### src/rtl/uart_pkg.sv
// Shared UART types: parity mode, TX FSM states and the baud NCO increment helper.
// ST_BREAK exists only when UART_TX_BREAK_EN is defined.
package uart_pkg;

  typedef enum logic [1:0] {
    PAR_NONE,
    PAR_EVEN,
    PAR_ODD
  } parity_t;

  typedef enum logic [2:0] {
    ST_IDLE,
    ST_START,
    ST_DATA,
    ST_PARITY,
    ST_STOP
`ifdef UART_TX_BREAK_EN
    , ST_BREAK
`endif
  } tx_state_t;

  // Rounded phase increment so the accumulator carries at BAUD_RATE on average.
  function automatic int nco_incr(real clk_freq, real baud, int width);
    return $rtoi((2.0 ** width) * baud / clk_freq + 0.5);
  endfunction

endpackage

### src/rtl/uart_sync_fifo.sv
// Generic single-clock FIFO with show-ahead read data; latency 1 clk write-to-empty-deassert.
// Backpressure: writes when full and reads when empty are ignored; caller watches full/empty.
module uart_sync_fifo #(
  parameter int  WIDTH = 8,
  parameter int  DEPTH = 16,
  localparam int AW    = $clog2(DEPTH)
) (
  input  logic             clk,
  input  logic             rst,
  input  logic             wr_en,
  input  logic [WIDTH-1:0] wr_data,
  input  logic             rd_en,
  output logic [WIDTH-1:0] rd_data,
  output logic             full,
  output logic             empty,
  output logic [AW:0]      level
);

  logic [WIDTH-1:0] mem [DEPTH];
  logic [AW-1:0]    wr_ptr;
  logic [AW-1:0]    rd_ptr;
  logic             do_wr;
  logic             do_rd;

  assign do_wr   = wr_en && !full;
  assign do_rd   = rd_en && !empty;
  assign full    = (level == (AW+1)'(DEPTH));
  assign empty   = (level == '0);
  assign rd_data = mem[rd_ptr];

  always_ff @(posedge clk) begin
    if (do_wr) mem[wr_ptr] <= wr_data;
  end

  // Pointers wrap naturally because DEPTH is a power of two.
  always_ff @(posedge clk) begin
    if (rst) begin
      wr_ptr <= '0;
      rd_ptr <= '0;
      level  <= '0;
    end else begin
      if (do_wr) wr_ptr <= wr_ptr + 1'b1;
      if (do_rd) rd_ptr <= rd_ptr + 1'b1;
      if (do_wr && !do_rd)      level <= level + 1'b1;
      else if (!do_wr && do_rd) level <= level - 1'b1;
    end
  end

endmodule

### src/rtl/uart_tx_buf.sv
// Buffered UART transmitter (optional line break via UART_TX_BREAK_EN); start bit <= 1 baud period + 2 clk after push.
// Backpressure: ready = FIFO not full; a write while not ready is dropped and pulses overflow.
module uart_tx_buf
  import uart_pkg::*;
#(
  parameter real     CLK_FREQ   = 100E6,
  parameter int      NCO_WIDTH  = 16,
  parameter real     BAUD_RATE  = 115200,
  parameter int      DATA_BITS  = 8,
  parameter int      STOP_BITS  = 1,
  parameter parity_t PARITY     = PAR_NONE,
  parameter int      FIFO_DEPTH = 16,
  localparam int     LW         = $clog2(FIFO_DEPTH) + 1
) (
  input  logic                 clk,
  input  logic                 rst,
  input  logic                 dvld,
  input  logic [DATA_BITS-1:0] data,
`ifdef UART_TX_BREAK_EN
  input  logic                 break_req,
`endif
  output logic                 ready,
  output logic                 overflow,
  output logic                 busy,
  output logic [LW-1:0]        fifo_level,
  output logic                 uart_tx
);

  localparam int         NCO_INCR  = nco_incr(CLK_FREQ, BAUD_RATE, NCO_WIDTH);
  localparam logic [2:0] LAST_DATA = 3'(DATA_BITS - 1);
  localparam logic [2:0] LAST_STOP = 3'(STOP_BITS - 1);

  logic                 fifo_full;
  logic                 fifo_empty;
  logic                 pop;
  logic [DATA_BITS-1:0] head;

  uart_sync_fifo #(
    .WIDTH (DATA_BITS),
    .DEPTH (FIFO_DEPTH)
  ) u_fifo (
    .clk     (clk),
    .rst     (rst),
    .wr_en   (dvld),
    .wr_data (data),
    .rd_en   (pop),
    .rd_data (head),
    .full    (fifo_full),
    .empty   (fifo_empty),
    .level   (fifo_level)
  );

  assign ready = !fifo_full;

  logic [NCO_WIDTH-1:0] nco_acc;
  logic [NCO_WIDTH:0]   nco_sum;
  logic                 baud_en;

  assign nco_sum = {1'b0, nco_acc} + (NCO_WIDTH+1)'(NCO_INCR);
  assign baud_en = nco_sum[NCO_WIDTH];

  tx_state_t            state, state_d;
  logic [DATA_BITS-1:0] shreg, shreg_d;
  logic                 par_bit, par_d;
  logic [2:0]           bit_cnt, cnt_d;
  logic                 tx_d;
  logic                 load;

  always_ff @(posedge clk) begin
    if (rst) begin
      nco_acc  <= '0;
      state    <= ST_IDLE;
      shreg    <= '0;
      par_bit  <= 1'b0;
      bit_cnt  <= '0;
      uart_tx  <= 1'b1;
      overflow <= 1'b0;
    end else begin
      nco_acc  <= nco_sum[NCO_WIDTH-1:0];
      state    <= state_d;
      shreg    <= shreg_d;
      par_bit  <= par_d;
      bit_cnt  <= cnt_d;
      uart_tx  <= tx_d;
      overflow <= dvld && fifo_full;
    end
  end

  // Every transition is gated by baud_en so each line level lasts one tick interval.
  always_comb begin
    state_d = state;
    shreg_d = shreg;
    par_d   = par_bit;
    cnt_d   = bit_cnt;
    tx_d    = uart_tx;
    load    = 1'b0;
    pop     = 1'b0;
    if (baud_en) begin
      case (state)
        ST_IDLE: begin
`ifdef UART_TX_BREAK_EN
          if (break_req) begin
            state_d = ST_BREAK;
            tx_d    = 1'b0;
          end else
`endif
          if (!fifo_empty) load = 1'b1;
        end
        ST_START: begin
          state_d = ST_DATA;
          tx_d    = shreg[0];
          shreg_d = shreg >> 1;
          cnt_d   = '0;
        end
        ST_DATA: begin
          if (bit_cnt == LAST_DATA) begin
            cnt_d = '0;
            if (PARITY != PAR_NONE) begin
              state_d = ST_PARITY;
              tx_d    = par_bit;
            end else begin
              state_d = ST_STOP;
              tx_d    = 1'b1;
            end
          end else begin
            tx_d    = shreg[0];
            shreg_d = shreg >> 1;
            cnt_d   = bit_cnt + 3'd1;
          end
        end
        ST_PARITY: begin
          state_d = ST_STOP;
          tx_d    = 1'b1;
          cnt_d   = '0;
        end
        ST_STOP: begin
          if (bit_cnt == LAST_STOP) begin
            if (!fifo_empty) load = 1'b1;
            else             state_d = ST_IDLE;
          end else begin
            cnt_d = bit_cnt + 3'd1;
          end
        end
`ifdef UART_TX_BREAK_EN
        // Leaving break goes through STOP so the line is high before any frame.
        ST_BREAK: begin
          if (!break_req) begin
            state_d = ST_STOP;
            tx_d    = 1'b1;
            cnt_d   = '0;
          end
        end
`endif
        default: begin
          state_d = ST_IDLE;
          tx_d    = 1'b1;
        end
      endcase
    end
    if (load) begin
      pop     = 1'b1;
      shreg_d = head;
      par_d   = (PARITY == PAR_ODD) ? ~^head : ^head;
      state_d = ST_START;
      tx_d    = 1'b0;
    end
  end

  assign busy = (state != ST_IDLE) || (fifo_level != '0);

endmodule

### config.mk
export PLATFORM = asap7
export DESIGN_NAME = uart_tx_buf
export DESIGN_NICKNAME = d
export VERILOG_FILES = /design/src/rtl/uart_pkg.sv /design/src/rtl/uart_sync_fifo.sv /design/src/rtl/uart_tx_buf.sv
export SDC_FILE = /design/constraint.sdc
export NUM_CORES = 1
export LEC_CHECK = 0
export BUFFER_PORTS_ARGS = -buffer_cell BUFx2_ASAP7_75t_R
export CORE_UTILIZATION = 55
export CORNER = WC
export CTS_BUF_LIST = BUFx8_ASAP7_75t_R
export DETAILED_ROUTE_END_ITERATION = 12
export GPL_TIMING_DRIVEN = 0
export PLACE_DENSITY = 0.82
export SLEW_MARGIN = 20
export SYNTH_ARGS = -nofsm -noshare
export SYNTH_HDL_FRONTEND = slang
export SYNTH_SLANG_ARGS = --single-unit
### constraint.sdc
# times in ps, capacitances in fF
create_clock -name clk -period 1870 [get_ports clk]
set_input_delay 280.5 -clock clk [delete_from_list [all_inputs] [get_ports clk]]
set_output_delay 280.5 -clock clk [all_outputs]
set_load 5 [all_outputs]
==> metrics.md, run 1 <==
| Metric | Value |
|---|---|
| Clock transition at path regs | about 29 ps |
| Core Region | ~220 um2 |
| Hold Crit Depth | 2 |
| Cts repair resizes | 0 |
| Grt ovf | 0 |
| Final Wtd Congestion | about 0.67 |
| Largest net degree at the start of global routing | 18 |
| Hold_buf cts | 0 |
| Area Growth Syn to Fin | 8.27% |
| Reg2reg setup slack | roughly 1200 ps |
| Tot Pwr | roughly 0.22 mW |
| Crit path capture type | output port |
| CTS tree | done |
| Area share of the largest cell type after synthesis | between 40% and 50% |
| H-tree levels | 4 |
| Final wirelength | 2.52 mm |
| Comb power frac | between 10% and 20% |
| Netlist cell types | 35 |
| Post-route insts no fill | ~1,100 |
| Hold Crit Class | reg2reg |
| Post-CTS Setup Bufs | 0 |
| Worst Path Arrival | 419 ps |
| Setup-failing EPs final | 0 |
| Initial Util | roughly 56% |
| Share of layout cells above drive strength 1 | about a third |
| Seq/Total Area, Yosys | 42.6% |
| Drt first pass iters | 6 |
| Critical path fanouts, max | 8 |
| Via/cell ratio | roughly 7.5 |
| Ys async rst share | 0% |
| Fmax | 1430 MHz |
| Setup TNS | 0 ps |
| Top FF cell, synth | DFFHQNx1 |
| Detail Route Antenna Nets | 0 |
| Root Buffer | BUFx8 |
| I/O pin count | 20 |
| Minimum clock period | roughly 700 ps |
| Leak pwr | between 1500 and 2000 nW |
| RSZ-0062 raised after global routing | false |
| Routed via count | 8,260 |
| WS Path Type | reg2out |
| Reg2Reg Depth | 13 |
| Syn Inst Count | 948 |
| Hold-critical path endpoint | nco_acc[15] |
| Drt initial violations | 240 |
| CP Launch Type | register |
| WL M2 | 937 um |
| VDD IR max | approximately 0.7 mV |
| Net Sw Frac | a little over a quarter |
| Clock sink count | ~180 |
| Syn_nets | 960 |
| Top post-synthesis cells by area | DFFHQNx1, NAND2x1, AO21x1 |
| First-pass GRT wire length | around 3.8 mm |
| Total power divided by cell area | ~1700 mW/mm2 |
| Final #Nets | between 900 and 1,000 |
| Die area | about 280 um2 |
| R2R Path End | u_fifo.level[3] |
| Clk pwr share | 30.4% |
| Post-Place Cells | about 1,100 |
| Antenna diodes | 0 |
| Number of synthesized register bits | ~180 |
| Top cell type by total area after synthesis | DFFHQNx1 |
| Clock buffer depth | 2 |
| Vias in the first global route | 7,306 |
| TritonCTS Buffers | 17 |
| Period utilization | between 30% and 40% |
| Routed length per instance | ~2.3 um |
| Clock skew | 7.76 ps |
| Slew Limit Fails | 0 |
| Actual slew at the worst max-slew pin | 123 ps |
| Die span in x | around 17 um |
| Syn_area_per_cell | 0.128 um2 |
| Critical path required time | approximately 1600 ps |
| Psw | around 0.059 mW |
| M4 wire length | 309 um |
| Die Height | between 15 and 20 um |
| M3 WL | 1.22 mm |
| Row count | between 50 and 60 |
| IO Port Bufs | 18 |
| Fin area | around 130 um2 |
| Post-DP HPWL | around 1.8 mm |
| Worst-Skew Late Latency | around 95 ps |
| Outcome | completed |
| RR Startpoint | u_fifo.level[1] |
| Cell Area, Placed | approximately 130 um2 |
| Core Util, Final | about three fifths |
| Final hold violations | 0 |
| HP Start | nco_acc[15] |
| GRT Util Overall | a little over a tenth |
| Number of warning messages in the yosys log | 1 |
| Internal power | between 0.15 and 0.2 mW |
| DRC Markers | 0 |
| Synthesized cell area | between 100 and 150 um2 |
| Maxcap violations | 0 |
| Slew margin rel. | between 60% and 70% |
| Reg power frac | roughly half |
[area by class of cell]
class                      count  area [um2]
buffer                        76        5.96
clock buffer                  19        3.32
clock inverter                13        2.23
fill                        1065        84.5
inverter                      89        3.89
multi-input combinational    606        59.7
sequential                   177        51.6
tap                          108        3.15
timing repair buffer          18        1.31
[cells in the mapped netlist (2+ instances only)]
cell type and n:
AND2x2 25, AND3x1 27, AND4x1 6, AO21x1 104, AOI21x1 6, BUFx2 61, BUFx3 9, BUFx4f 5
DFFHQNx1 177, INVx1 89, NAND2x1 136, NOR2x1 76, OA211x2 69, OA21x2 77, OA33x2 14, OAI21x1 9
OR2x2 3, OR3x1 21, OR4x1 5, OR5x1 2, XNOR2x2 10, XOR2x2 4
[cell families after synthesis]
logic type / after synthesis / share of synthesized area, %
AO/OA/AOI/OAI: 282 / 24.1
XOR/XNOR: 14 / 1.85
AND/OR/NAND/NOR: 308 / 23.0
adder cells (fa/ha/maj): 2 / 0.277
flip-flops: 177 / 42.6
buffers and inverters: 165 / 8.13
[how the worst max path moves through the flow]
| stage | from | to | slack (ps) | cells past startpoint |
|---|---|---|---|---|
| after floorplan | dvld | u_fifo.level[3] | 1183 | 10 |
| after global placement | dvld | u_fifo.level[3] | 1129 | 11 |
| after detailed placement | dvld | u_fifo.level[3] | 1125 | 11 |
| after CTS | u_fifo.level[2] | busy | 1168 | 5 |
| after global routing | u_fifo.level[2] | busy | 1157 | 5 |
| final | u_fifo.level[1] | busy | 1171 | 5 |
[layout by cell type, fill, tap and decap left out, types with 2 or more instances in the layout]
master | netlist | layout
AND2x2 | 25 | 25
AND3x1 | 27 | 27
AND4x1 | 6 | 6
AO21x1 | 104 | 104
AOI21x1 | 6 | 6
BUFx2 | 61 | 79
BUFx3 | 9 | 9
BUFx4f | 5 | 5
BUFx8 | 0 | 19
CKINVDCx8 | 0 | 2
DFFHQNx1 | 177 | 177
INVx1 | 89 | 89
INVx4 | 0 | 3
INVx6 | 0 | 5
NAND2x1 | 136 | 136
NOR2x1 | 76 | 76
OA211x2 | 69 | 69
OA21x2 | 77 | 77
OA33x2 | 14 | 14
OAI21x1 | 9 | 9
OR2x2 | 3 | 3
OR3x1 | 21 | 21
OR4x1 | 5 | 5
OR5x1 | 2 | 2
XNOR2x2 | 10 | 10
XOR2x2 | 4 | 4
[critical path: stages (launching register included)]
cell	delay (ps)
DFFHQNx1	106
AND4x1	65
BUFx6f	35
AND5x1	63
INVx1	14
BUFx2	41
[registers in the layout, indices dropped and copies added (netlist names), named ones only]
name / flops
u_fifo.rd_ptr: 4
u_fifo.mem: 128
overflow: 1
bit_cnt: 3
nco_acc: 16
u_fifo.level: 5
u_fifo.wr_ptr: 4
uart_tx: 1
shreg: 8
state: 3
[stage by stage]
| stage | hold slack, ps | worst slack (ps) |
|---|---|---|
| 6_report | 97.6 | 1171 |
| 5_1_grt | 99.6 | 1157 |
| 4_1_cts | 97.3 | 1168 |
| 3_5_place_dp | 97.0 | 1125 |
| 3_3_place_gp | 96.1 | 1129 |
| 2_1_floorplan | 94.3 | 1183 |
[power groups by stage]
stage	logic (mW)	registers [mW]	clock network (mW)
2_1_floorplan	0.0342	0.115	0
3_3_place_gp	0.0388	0.115	0
3_5_place_dp	0.0391	0.115	0
4_1_cts	0.0393	0.112	0.0664
5_1_grt	0.0412	0.113	0.0691
6_report	0.0396	0.112	0.0662
[metal layers]
layer	track usage [%]	share of wire (%)	vias up
M1	-	-	3244
M2	25.9	37	4387
M3	21.8	48	570
M4	2.63	12	57
M5	2.24	1.9	2
M6	0	0.12	0
M7	0	0	-
No activity file was read; power rests on OpenSTA's default activity.
==> run 2: changes to the inputs <==
- ABC_AREA: unset -> 1
- PLACE_DENSITY: 0.82 -> 0.84
- clock period: 1870 -> 560 ps (I/O delays scaled with it)
==> run 2 against run 1 <==
  * Final area increased by 0.62%
  * Synthesized cell count rose by 4.6%
  * Sequential share of layout area shrank 0.24 points
==> metrics.md, run 2 <==
| Metric | Value |
|---|---|
| Outcome | completed |
| Fin area | 132 um2 (+0.62%) |
| Final hold violations | 0 (unchanged) |
| H-tree levels | 4 (unchanged) |
| Most common cell after layout, fill and taps aside | DFFHQNx1 |
| Clock buffer depth | 2 (unchanged) |
| Period utilization | between 90% and 100% |
| Cell Area, Placed | 126 um2 (+0.56%) |
| Final #Nets | 1,046 (+4.9%) |
| Cts repair resizes | 0 (unchanged) |
| Worst-Skew Late Latency | 95 ps (about the same) |
| I/O pin count | 20 (unchanged) |
| WS Path Type | reg2reg |
| CTS tree | done |
| Initial Util | 56.2% (+0.085 points) |
| Fmax | approximately 1800 MHz |
| Post-Place Cells | 1,119 (+4.2%) |
| Area share of the largest cell type after synthesis | 42.4% (-0.22 points) |
| First-pass GRT wire length | 3.75 mm (-1.7%) |
| Share of layout cells above drive strength 1 | 28.4% (-5.0 points) |
| GRT Util Overall | 10.2% (-0.58 points) |
| Clock skew | 9.31 ps (+1.55 ps) |
| Area Growth Syn to Fin | 8.38% |
| Critical path required time | 634 ps (-956 ps) |
| DRC Markers | 0 (unchanged) |
| R2R Path End | u_fifo.level[3] |
| Top cell type by total area after synthesis | DFFHQNx1 |
| Slew margin rel. | 56.5% (-5.2 points) |
| TritonCTS Buffers | 17 (unchanged) |
| Critical path fanouts, max | 4 (-4) |
| Number of warning messages in the yosys log | 1 (unchanged) |
| Fill cells | 1,120 (+5.2%) |
| Actual slew at the worst max-slew pin | 139 ps (+16.6 ps) |
| Die Height | 16.9 um (+0.23%) |
| IO Port Bufs | 19 (+1) |
| Via/cell ratio | 7.18 (-3.8%) |
| Setup slack at placement | -26.4 ps (-1151 ps) |
| Slew Limit Fails | 0 (unchanged) |
| Number of synthesized register bits | 177 (unchanged) |
| Seq/Total Area, Yosys | 42.4% (-0.22 points) |
| Die area | 285 um2 (+0.45%) |
| Worst path cell trace | NAND2x1 -> AOI21x1 -> NOR3x1 -> OAI21x1 -> OAI21x1 -> MAJx2 -> INVx1 -> FAx1 -> NAND2x1 -> OA21x2 -> AOI21x1 -> OA21x2 |
| Setup-failing EPs final | 0 (unchanged) |
| Largest net degree at the start of global routing | 18 (unchanged) |
| Hold Crit Depth | 2 (unchanged) |
| Core Region | 217 um2 (+0.36%) |
| Hold-critical path endpoint | overflow |
| Total power divided by cell area | 5420 mW/mm2 (+230%) |
| Max reg flops | 128 (unchanged) |
| Root Buffer | BUFx8 |
| Syn Inst Count | 992 (+4.6%) |
| Syn_area_per_cell | 0.123 um2 (-3.9%) |
| Reg2reg setup slack | 19 ps (-1181 ps) |
| Antenna diodes | 0 (unchanged) |
| VDD IR max | 2.34 mV (+230%) |
| Fin Hold WS | 19.4 ps (-78.1 ps) |
| Row count | 54 (unchanged) |
| Ys async rst share | 0% (unchanged) |
| Synthesized cell area | 122 um2 (+0.52%) |
| Routed via count | 8,298 (+0.46%) |
| Clock sink count | 177 (unchanged) |
| Syn_nets | 1,004 (+4.6%) |
| Minimum clock period | 541 ps |
| Leak pwr | 1750 nW (+6.9%) |
| Setup slack after layout | 19.3 ps (-1152 ps) |
| Detail Route Antenna Nets | 0 (unchanged) |
| CP max stage delay | 94 ps (-13 ps) |
| Synth top cells by count | DFFHQNx1, AO21x1, OA21x2, NAND2x1, INVx1 |
| Tot Pwr | 0.716 mW (+230%) |
| Slowest CP cell | DFFHQNx1 |
| Routed length per instance | 2.04 um (-11%) |
| Top FF cell, synth | DFFHQNx1 |
| Vias in the first global route | 7,789 (+6.6%) |
| HP Start | dvld |
| Most numerous cell in the Yosys netlist | DFFHQNx1 |
| Clock transition at path regs | 30 ps (about the same) |
| Setup TNS | 0 ps (unchanged) |
| Most frequent cells in the layout | DFFHQNx1, AO21x1, OA21x2, NAND2x1, INVx1 |
| Drt first pass iters | 4 (-2) |
| Crit path capture type | register |
| Final wirelength | 2.35 mm (-6.6%) |
| Post-route insts no fill | 1,155 (+4.4%) |
| Final Wtd Congestion | 0.577 (-13%) |
| Core Util, Final | 61.0% (+0.16 points) |
| CP Launch Type | register |
| Post-DP HPWL | 1.71 mm (-5.4%) |
| Worst Path Arrival | 614 ps (+196 ps) |
| Reg2Reg Depth | 12 (-1) |
| Top post-synthesis cells by area | DFFHQNx1, AO21x1, OA21x2 |
| Die span in x | 16.9 um (+0.23%) |
| Top reg by flops | u_fifo.mem |
| Hold Crit Class | in2reg |
| Drt initial violations | 215 (-10%) |
| Maxcap violations | 0 (unchanged) |
| Largest registers | u_fifo.mem: 128 flops, nco_acc: 16 flops, shreg: 8 flops |
| RR Startpoint | nco_acc[0] |
| Netlist cell types | 30 (-14%) |
| Grt ovf | 0 (unchanged) |
==> run 2: worst max-delay path: cells and delay by family, from the launching register on <==
kind / cells / cell delay, ps
buf+inv: 1 / 18
fa+ha+maj: 2 / 96
compound gates: 6 / 207
simple gates: 3 / 104
flops: 1 / 94
==> run 2: layout make-up <==
| cell class | instances | area, um2 | area share (%) |
|---|---|---|---|
| Timing Repair Buffer | 23 | 1.68 | 1.27 |
| Sequential cell | 177 | 51.6 | 39.1 |
| Clock inverter | 14 | 2.23 | 1.69 |
| Multi-Input combinational cell | 635 | 59.7 | 45.2 |
| Tap cell | 108 | 3.15 | 2.39 |
| Buffer | 70 | 5.54 | 4.20 |
| Clock buffer | 18 | 3.15 | 2.39 |
| Inverter | 110 | 4.93 | 3.73 |
==> run 2: how the worst max path moves through the flow <==
stage | start | to | slack, ps | depth (start not counted)
floorplan | nco_acc[0] | u_fifo.level[3] | 15 | 12
global placement | nco_acc[0] | u_fifo.level[3] | -21 | 12
detailed placement | nco_acc[0] | u_fifo.level[3] | -26 | 12
CTS | nco_acc[0] | u_fifo.level[3] | 10 | 12
global route | nco_acc[0] | u_fifo.level[3] | -3 | 12
finish | nco_acc[0] | u_fifo.level[3] | 19 | 12
==> run 2: kinds of logic after synthesis <==
family | after synthesis | share of synthesized area, %
AOI/OAI and AO/OA | 355 | 28.2
and+or+nand+nor | 273 | 19.9
buffers and inverters | 180 | 8.60
DFF | 177 | 42.4
xor gates and xnor gates | 5 | 0.658
adders and majority gates | 2 | 0.275
==> run 2: power breakdown <==
group	internal (mW)	leakage, nW	switching, mW	total [mW]
Clock	0.0986	85.7	0.118	0.217
Sequential	0.351	520	0.0177	0.369
Combinational	0.0698	1150	0.0594	0.130
Total	0.519	1750	0.195	0.716
==> run 2: repair_timing <==
action | in CTS | in global routing
pin swaps | 1 | 1
hold buffers | 0 | 0
setup buffers | 2 | 2
endpoints found under the setup margin | 1 | 1
==> run 2: per-layer routing <==
metal	global-route usage [%]	vias to the layer above	wire length, um
M2	23.7	4505	911
M7	0	-	0
M1	-	3325	-
M6	0	0	0
M5	1.26	0	17
M4	2.84	21	233
M3	21.7	447	1190
